--- src/rtl/vga_pkg.sv ---
// vga_pkg
// Shared definitions for the VGA raster pipeline:
//   - default timing values (640x480 @ 60 Hz, 25 MHz class pixel clock)
//   - entity_t, the codes returned by the game-board entity lookup
//   - pipe_t, the per-pixel control word carried through the lookup delay pipe
//   - entity_to_rgb(), the palette
package vga_pkg;

    localparam int H_ACTIVE_DEF = 640;
    localparam int H_FRONT_DEF  = 16;
    localparam int H_SYNC_DEF   = 96;
    localparam int H_BACK_DEF   = 48;
    localparam int V_ACTIVE_DEF = 480;
    localparam int V_FRONT_DEF  = 10;
    localparam int V_SYNC_DEF   = 2;
    localparam int V_BACK_DEF   = 33;

    typedef enum logic [1:0] {
        NOTHING = 2'd0,
        SNAKE   = 2'd1,
        WALL    = 2'd2,
        APPLE   = 2'd3
    } entity_t;

    // Raw (polarity-free) syncs and the active-area flag for one pixel.
    typedef struct packed {
        logic hs;
        logic vs;
        logic vld;
    } pipe_t;

    // Palette. Returns {red_max, green_max, blue_max}; the caller replicates
    // each flag across the channel width. The code is widened to 32 bits so
    // that codes outside entity_t (wider ENTITY_W) fall into the black default.
    function automatic logic [2:0] entity_to_rgb(input logic [31:0] code);
        logic [2:0] rgb;
        case (code)
            32'(NOTHING): rgb = 3'b111;
            32'(SNAKE):   rgb = 3'b010;
            32'(WALL):    rgb = 3'b001;
            32'(APPLE):   rgb = 3'b100;
            default:      rgb = 3'b000;
        endcase
        return rgb;
    endfunction

endpackage

--- src/rtl/vga_timing_pipe_if.sv ---
// vga_timing_pipe_if
// Coordinate request / entity response link between the raster generator
// and the game-board entity lookup.
//   curr_x, curr_y : active-area coordinate of the issued pixel (0 in blanking)
//   req_valid      : issued coordinate lies in the active area
//   entity         : entity code for the coordinate issued LOOKUP_LAT clocks earlier
// Modports: master = raster generator, slave = entity lookup.
interface vga_timing_pipe_if #(
    parameter int COORD_W  = 10,
    parameter int ENTITY_W = 2
);
    logic [COORD_W-1:0]  curr_x;
    logic [COORD_W-1:0]  curr_y;
    logic                req_valid;
    logic [ENTITY_W-1:0] entity;

    modport master (output curr_x, output curr_y, output req_valid, input entity);
    modport slave  (input curr_x, input curr_y, input req_valid, output entity);
endinterface

--- src/rtl/vga_axis_counter.sv ---
// vga_axis_counter
// One raster axis (horizontal or vertical). The axis is ordered blank-first:
// front porch, sync, back porch, then active.
// Ports:
//   i_clock, i_reset : pixel clock, synchronous active-high reset
//   i_step           : advance the count this clock
//   o_count          : position 0..TOTAL-1
//   o_wrap           : stepping from TOTAL-1 back to 0 this clock
//   o_sync_raw       : position inside the sync pulse (polarity-free)
//   o_active         : position inside the active region
module vga_axis_counter #(
    parameter int TOTAL   = 800,
    parameter int FRONT   = 16,
    parameter int SYNC    = 96,
    parameter int BLANK   = 160,
    parameter int COUNT_W = 10
) (
    input  logic               i_clock,
    input  logic               i_reset,
    input  logic               i_step,
    output logic [COUNT_W-1:0] o_count,
    output logic               o_wrap,
    output logic               o_sync_raw,
    output logic               o_active
);
    import vga_pkg::*;

    localparam logic [COUNT_W-1:0] LAST       = COUNT_W'(TOTAL - 1);
    localparam logic [COUNT_W-1:0] SYNC_FIRST = COUNT_W'(FRONT);
    localparam logic [COUNT_W-1:0] SYNC_LAST  = COUNT_W'(FRONT + SYNC - 1);
    localparam logic [COUNT_W-1:0] ACT_FIRST  = COUNT_W'(BLANK);

    logic [COUNT_W-1:0] count_q;
    logic [COUNT_W-1:0] count_d;

    assign o_wrap = i_step && (count_q == LAST);

    always_comb begin
        count_d = count_q;
        if (i_step) begin
            count_d = o_wrap ? '0 : count_q + COUNT_W'(1);
        end
    end

    always_ff @(posedge i_clock) begin
        if (i_reset) begin
            count_q <= '0;
        end else begin
            count_q <= count_d;
        end
    end

    assign o_count    = count_q;
    assign o_sync_raw = (count_q >= SYNC_FIRST) && (count_q <= SYNC_LAST);
    assign o_active   = (count_q >= ACT_FIRST);

endmodule

--- src/rtl/vga_timing_pipe.sv ---
// vga_timing_pipe
// VGA raster generator for the snake display. The counters issue a pixel
// coordinate to the entity lookup (stage S0); the syncs and active flag are
// delayed by LOOKUP_LAT registers so they line up with the returned entity,
// and everything is then captured in one output register driving the pins.
// Every pin therefore lags the counters by LOOKUP_LAT+1 clocks.
// Ports:
//   i_clock, i_reset      : pixel clock, synchronous active-high reset
//   lkp (master)          : coordinate request / entity response
//   o_frame_start         : 1-clock pulse while the counters sit at (0,0)
//   o_vga_r/g/b           : registered colour
//   o_vga_hs, o_vga_vs    : registered syncs (polarity per *_ACTIVE_LOW)
//   o_vga_de              : registered data enable
module vga_timing_pipe
    import vga_pkg::*;
#(
    parameter int H_ACTIVE      = H_ACTIVE_DEF,
    parameter int H_FRONT       = H_FRONT_DEF,
    parameter int H_SYNC        = H_SYNC_DEF,
    parameter int H_BACK        = H_BACK_DEF,
    parameter int V_ACTIVE      = V_ACTIVE_DEF,
    parameter int V_FRONT       = V_FRONT_DEF,
    parameter int V_SYNC        = V_SYNC_DEF,
    parameter int V_BACK        = V_BACK_DEF,
    parameter int COORD_W       = 10,
    parameter int COLOR_W       = 4,
    parameter int ENTITY_W      = 2,
    parameter int LOOKUP_LAT    = 1,
    parameter int HS_ACTIVE_LOW = 1,
    parameter int VS_ACTIVE_LOW = 1
) (
    input  logic               i_clock,
    input  logic               i_reset,
    vga_timing_pipe_if.master  lkp,
    output logic               o_frame_start,
    output logic [COLOR_W-1:0] o_vga_r,
    output logic [COLOR_W-1:0] o_vga_g,
    output logic [COLOR_W-1:0] o_vga_b,
    output logic               o_vga_hs,
    output logic               o_vga_vs,
    output logic               o_vga_de
);

    localparam int H_BLANK = H_FRONT + H_SYNC + H_BACK;
    localparam int H_TOTAL = H_BLANK + H_ACTIVE;
    localparam int V_BLANK = V_FRONT + V_SYNC + V_BACK;
    localparam int V_TOTAL = V_BLANK + V_ACTIVE;

    // Level of each sync pin outside its pulse.
    localparam logic HS_IDLE = (HS_ACTIVE_LOW != 0);
    localparam logic VS_IDLE = (VS_ACTIVE_LOW != 0);

    logic [COORD_W-1:0] h_count;
    logic [COORD_W-1:0] v_count;
    logic               h_wrap;
    logic               h_sync_raw;
    logic               v_sync_raw;
    logic               h_active;
    logic               v_active;
    logic               req_valid;
    pipe_t              s0;
    pipe_t              piped;

    vga_axis_counter #(
        .TOTAL(H_TOTAL), .FRONT(H_FRONT), .SYNC(H_SYNC), .BLANK(H_BLANK), .COUNT_W(COORD_W)
    ) u_h_counter (
        .i_clock    (i_clock),
        .i_reset    (i_reset),
        .i_step     (1'b1),
        .o_count    (h_count),
        .o_wrap     (h_wrap),
        .o_sync_raw (h_sync_raw),
        .o_active   (h_active)
    );

    // The vertical axis steps on the horizontal wrap, so vs_raw holds for the
    // whole line and VS edges land on h_count = 0.
    vga_axis_counter #(
        .TOTAL(V_TOTAL), .FRONT(V_FRONT), .SYNC(V_SYNC), .BLANK(V_BLANK), .COUNT_W(COORD_W)
    ) u_v_counter (
        .i_clock    (i_clock),
        .i_reset    (i_reset),
        .i_step     (h_wrap),
        .o_count    (v_count),
        .o_wrap     (),
        .o_sync_raw (v_sync_raw),
        .o_active   (v_active)
    );

    // ---- S0: coordinate issue, combinational from the counters ----
    assign req_valid     = h_active && v_active;
    assign lkp.req_valid = req_valid;
    assign lkp.curr_x    = req_valid ? (h_count - COORD_W'(H_BLANK)) : '0;
    assign lkp.curr_y    = req_valid ? (v_count - COORD_W'(V_BLANK)) : '0;
    assign s0            = {h_sync_raw, v_sync_raw, req_valid};

    // Masked during reset so the pulse first appears on the clock after release.
    assign o_frame_start = (h_count == '0) && (v_count == '0) && !i_reset;

    // ---- S1..S<LOOKUP_LAT>: align control with the lookup latency ----
    generate
        if (LOOKUP_LAT == 0) begin : g_no_pipe
            assign piped = s0;
        end else begin : g_pipe
            pipe_t pipe_q [LOOKUP_LAT];

            // Clearing every stage keeps pre-reset pixels off the pins.
            always_ff @(posedge i_clock) begin
                if (i_reset) begin
                    for (int i = 0; i < LOOKUP_LAT; i++) begin
                        pipe_q[i] <= '0;
                    end
                end else begin
                    pipe_q[0] <= s0;
                    for (int i = 1; i < LOOKUP_LAT; i++) begin
                        pipe_q[i] <= pipe_q[i-1];
                    end
                end
            end

            assign piped = pipe_q[LOOKUP_LAT-1];
        end
    endgenerate

    // ---- Output register ----
    logic [2:0]         rgb_max;
    logic [COLOR_W-1:0] r_d, g_d, b_d;
    logic [COLOR_W-1:0] r_q, g_q, b_q;
    logic               hs_d, vs_d, de_d;
    logic               hs_q, vs_q, de_q;

    always_comb begin
        rgb_max = entity_to_rgb(32'(lkp.entity));
        de_d    = piped.vld;
        // i_entity only matters inside the active area.
        r_d     = (de_d && rgb_max[2]) ? '1 : '0;
        g_d     = (de_d && rgb_max[1]) ? '1 : '0;
        b_d     = (de_d && rgb_max[0]) ? '1 : '0;
        hs_d    = piped.hs ^ HS_IDLE;
        vs_d    = piped.vs ^ VS_IDLE;
    end

    always_ff @(posedge i_clock) begin
        if (i_reset) begin
            r_q  <= '0;
            g_q  <= '0;
            b_q  <= '0;
            de_q <= 1'b0;
            hs_q <= HS_IDLE;
            vs_q <= VS_IDLE;
        end else begin
            r_q  <= r_d;
            g_q  <= g_d;
            b_q  <= b_d;
            de_q <= de_d;
            hs_q <= hs_d;
            vs_q <= vs_d;
        end
    end

    assign o_vga_r  = r_q;
    assign o_vga_g  = g_q;
    assign o_vga_b  = b_q;
    assign o_vga_de = de_q;
    assign o_vga_hs = hs_q;
    assign o_vga_vs = vs_q;

endmodule

--- src/flat_wrapper.sv ---
// flat-port wrapper written by rule: the top's interface ports become plain ports
module vga_timing_pipe_flat import vga_pkg::*;
#(
    parameter int H_ACTIVE      = H_ACTIVE_DEF,
    parameter int H_FRONT       = H_FRONT_DEF,
    parameter int H_SYNC        = H_SYNC_DEF,
    parameter int H_BACK        = H_BACK_DEF,
    parameter int V_ACTIVE      = V_ACTIVE_DEF,
    parameter int V_FRONT       = V_FRONT_DEF,
    parameter int V_SYNC        = V_SYNC_DEF,
    parameter int V_BACK        = V_BACK_DEF,
    parameter int COORD_W       = 10,
    parameter int COLOR_W       = 4,
    parameter int ENTITY_W      = 2,
    parameter int LOOKUP_LAT    = 1,
    parameter int HS_ACTIVE_LOW = 1,
    parameter int VS_ACTIVE_LOW = 1
)
  (i_clock, i_reset, o_frame_start, o_vga_r, o_vga_g, o_vga_b, o_vga_hs, o_vga_vs, o_vga_de, lkp_curr_x, lkp_curr_y, lkp_req_valid, lkp_entity);
  vga_timing_pipe_if #(.COORD_W(COORD_W), .ENTITY_W(ENTITY_W)) lkp_i ();
  input  logic i_clock;
  input  logic i_reset;
  output logic o_frame_start;
  output logic [COLOR_W-1:0] o_vga_r;
  output logic [COLOR_W-1:0] o_vga_g;
  output logic [COLOR_W-1:0] o_vga_b;
  output logic o_vga_hs;
  output logic o_vga_vs;
  output logic o_vga_de;
  output wire logic [$bits(lkp_i.curr_x)-1:0] lkp_curr_x;
  output wire logic [$bits(lkp_i.curr_y)-1:0] lkp_curr_y;
  output wire logic [$bits(lkp_i.req_valid)-1:0] lkp_req_valid;
  input wire logic [$bits(lkp_i.entity)-1:0] lkp_entity;
  assign lkp_curr_x = lkp_i.curr_x;
  assign lkp_curr_y = lkp_i.curr_y;
  assign lkp_req_valid = lkp_i.req_valid;
  assign lkp_i.entity = lkp_entity;
  vga_timing_pipe #(.H_ACTIVE(H_ACTIVE), .H_FRONT(H_FRONT), .H_SYNC(H_SYNC), .H_BACK(H_BACK), .V_ACTIVE(V_ACTIVE), .V_FRONT(V_FRONT), .V_SYNC(V_SYNC), .V_BACK(V_BACK), .COORD_W(COORD_W), .COLOR_W(COLOR_W), .ENTITY_W(ENTITY_W), .LOOKUP_LAT(LOOKUP_LAT), .HS_ACTIVE_LOW(HS_ACTIVE_LOW), .VS_ACTIVE_LOW(VS_ACTIVE_LOW)) u_core (.i_clock(i_clock), .i_reset(i_reset), .lkp(lkp_i), .o_frame_start(o_frame_start), .o_vga_r(o_vga_r), .o_vga_g(o_vga_g), .o_vga_b(o_vga_b), .o_vga_hs(o_vga_hs), .o_vga_vs(o_vga_vs), .o_vga_de(o_vga_de));
endmodule
--- config.mk ---
export PLATFORM = ihp-sg13g2
export DESIGN_NAME = vga_timing_pipe_flat
export DESIGN_NICKNAME = d
export VERILOG_FILES = /design/src/rtl/vga_pkg.sv /design/src/rtl/vga_timing_pipe_if.sv /design/src/rtl/vga_axis_counter.sv /design/src/rtl/vga_timing_pipe.sv /design/src/flat_wrapper.sv
export SDC_FILE = /design/constraint.sdc
export NUM_CORES = 1
export LEC_CHECK = 0
export BUFFER_PORTS_ARGS = -buffer_cell sg13g2_buf_2
export CAP_MARGIN = 20
export CELL_PAD_IN_SITES_DETAIL_PLACEMENT = 1
export CELL_PAD_IN_SITES_GLOBAL_PLACEMENT = 1
export CORE_ASPECT_RATIO = 1.5
export CORE_MARGIN = 20
export CORE_UTILIZATION = 46
export CTS_CLUSTER_SIZE = 8
export DETAILED_ROUTE_END_ITERATION = 10
export PLACE_DENSITY_LB_ADDON = 0.1
export SLEW_MARGIN = 20
export SYNTH_ARGS = -nofsm -noshare
export SYNTH_HDL_FRONTEND = slang
export SYNTH_SLANG_ARGS = --single-unit
--- constraint.sdc ---
create_clock -name i_clock -period 3.44 [get_ports i_clock]
set_input_delay 0.344 -clock i_clock [delete_from_list [all_inputs] [get_ports i_clock]]
set_output_delay 0.344 -clock i_clock [all_outputs]
set_load 0.01 [all_outputs]
==> impl_metrics.json <==
{
  "outcome": "completed",
  "ys_seq_area_share_pct": 47.9,
  "critical-path-top-delay-family": "compound AO/OA/AOI/OAI gates",
  "avgSynthCellArea_um2": 15.9,
  "maxCapViolations": 0,
  "clock_path_buffers": 2,
  "power_density_mw_per_mm2": 185,
  "dpl.hpwl_um": 4740,
  "clkLatencyLatePin_ns": 0.22,
  "cts_tree": "done",
  "finalCritPeriodShare_pct": 55.9,
  "num_rows": 25,
  "syn_area_mm2": 0.00296,
  "numPlacedInstances": 243,
  "leakage_nw": 153,
  "grt_antenna_before_repair": 0,
  "synth.most_common_cell": "nor2_1",
  "crit_fanout": 7,
  "synth_flop_cell": "dfrbpq_1",
  "n_antenna_cell": 0,
  "drv_slew": 0,
  "gr-usage-all-layers_pct": 5.80,
  "hold_violations": 0,
  "drc": 0,
  "die_w_um": 106,
  "path_class": "reg2out",
  "vias": 1372,
  "max_freq_mhz": 520,
  "tns_ns": 0,
  "synth_cell_types": 31,
  "numCtsBuffers": 9,
  "die_y_um": 138,
  "grt_pass1_vias": 1391,
  "initial_core_util_pct": 48.1,
  "synth-seq-cells": 29,
  "via_per_inst": 5.38,
  "worstMarginPinSlew_ns": 0.297,
  "final_cell_count_no_fill": 255,
  "synth_top_area_cell": "dfrbpq_1",
  "relSlewSlack_pct": 88.1,
  "peakVddDrop_mv": 1.59,
  "grt.overflow.total": 0,
  "timing.critical_path.mode_cell": "a21o_1",
  "path_cells": "or2_1 -> a21o_1 -> a21oi_2 -> a21o_1 -> buf_1 -> nor3_1 -> buf_2",
  "ys_warn_count": 1,
  "rsz0062_at_grt": "no",
  "wl_per_cell_um": 23.1,
  "io_pins": 41,
  "clock-sinks": 29,
  "metal3WireLength_um": 2360,
  "grt_max_degree": 9,
  "postCtsResizedCells": 0,
  "endpoint_kind": "primary output",
  "drv_fanout": 0,
  "nWellTaps": 0,
  "synth_area_leaders": "dfrbpq_1, nor2_1, xor2_1, xnor2_1, nand3_1",
  "syn_inst": 187,
  "wl_metal2_um": 3430,
  "worst_clock_skew_ns": 0.00376,
  "grt_pass1_wl_um": 8990,
  "clk_pin_slew_ns": 0.04,
  "synth_top_area_share_pct": 47.9,
  "root_buffer": "buf_4",
  "cp.required_ns": 3.10,
  "hold_buffers": 0,
  "postCtsSetupBuffers": 0,
  "drive_gt1_share_pct": 21.2,
  "cp-start-kind": "flop",
  "gp_congestion": 0.516,
  "cp_num_buf_inv": 2,
  "setup_viol": 0,
  "area_growth_pct": 19.6,
  "place_area_mm2": 0.00340,
  "portBuffers": 40,
  "finalInstanceArea_mm2": 0.00355,
  "hold-worst-slack_ns": 0.257,
  "drt_iter0_markers": 93,
  "slowest_delay_ns": 0.25,
  "min_path_type": "in2reg",
  "metal4WireLength_um": 94,
  "die_area_mm2": 0.0146,
  "synthTopCellsByCount": "nor2_1, dfrbpq_1, xor2_1",
  "nets": 258,
  "detail-route-antenna-nets": 0,
  "htree_levels": 3,
  "wl_um": 5890,
  "cp.arrival_ns": 1.58,
  "slowest_stage": "dfrbpq_1",
  "first_pass_iters": 4,
  "core_area_mm2": 0.00617,
  "period_minus_slack_ns": 1.92
}
==> per-layer routing <==
layer   global-route usage, %  share of wire [%]
Metal2                   15.9                 58
Metal3                   8.17                 40
Metal4                      0                1.6
Metal5                      0                  0
==> power breakdown <==
part	total, mW	switching (mW)	internal [mW]
Combinational	0.0166	0.0105	0.00603
Sequential	0.458	0.00286	0.456
Clock	0.179	0.0814	0.0980
Total	0.655	0.0948	0.560
==> layout make-up <==
class	count	area [um^2]
flip-flops and latches	29	1420
multi-input cells	133	1330
clock inverters	3	16.3
tie cells	29	210
clock buffers	9	131
fillers	448	2620
inverters	7	39.9
repair buffers	45	399
==> state kept, by name, summed over array words and instances (netlist names) <==
register / flops
u_core.g_pipe.pipe_q: 3
u_core.o_vga_b: 1
u_core.o_vga_de: 1
u_core.o_vga_g: 1
u_core.o_vga_hs: 1
u_core.o_vga_r: 1
u_core.o_vga_vs: 1
u_core.u_h_counter.o_count: 10
u_core.u_v_counter.o_count: 10
==> final timing paths <==
| kind | startpoint | slack, ns | cells past startpoint | end |
|---|---|---|---|---|
| worst max-delay path | u_core.u_v_counter.o_count[0] | 1.52 | 7 | lkp_curr_x[7] |
| worst min-delay path | lkp_entity[1] | 0.26 | 2 | u_core.o_vga_g[2] |
| worst max register to register | u_core.u_h_counter.o_count[0] | 1.87 | 6 | u_core.u_v_counter.o_count[3] |
| worst min register to register | u_core.g_pipe.pipe_q[0][1] | 0.26 | 1 | u_core.o_vga_vs |
==> logic make-up after synthesis <==
kind of cell / count (synthesis) / synth area share (%)
AO/OA/AOI/OAI: 13 / 4.83
flip-flops: 29 / 47.9
other: 1 / 0.245
buffers and inverters: 24 / 7.04
AND/OR/NAND/NOR: 95 / 27.7
XOR/XNOR: 25 / 12.2
==> placed cells by master (no fill, tap or decap), drive strengths merged, types with 2 or more instances in the layout <==
cell type and instances:
buf 54, nor2 38, dfrbpq 29, tiehi 29, xor2 14, nand2 11
xnor2 11, nand3 10, inv 10, and2 9, a21oi 6, nor3 5
or2 5, a21o 4, nand4 4, nor4 4, and3 3, nand2b 3
o21ai 2
==> stage by stage <==
step / total power [mW] / util (%) / worst slack (ns)
after floorplan: 0.474 / - / 2.03
after global placement: 0.479 / 55.1 / 1.81
after detailed placement: 0.479 / 55.1 / 1.74
after CTS: 0.659 / 57.5 / 1.50
after global routing: 0.676 / 57.5 / 1.40
final: 0.655 / 57.5 / 1.52
No activity file was read; power rests on OpenSTA's default activity.
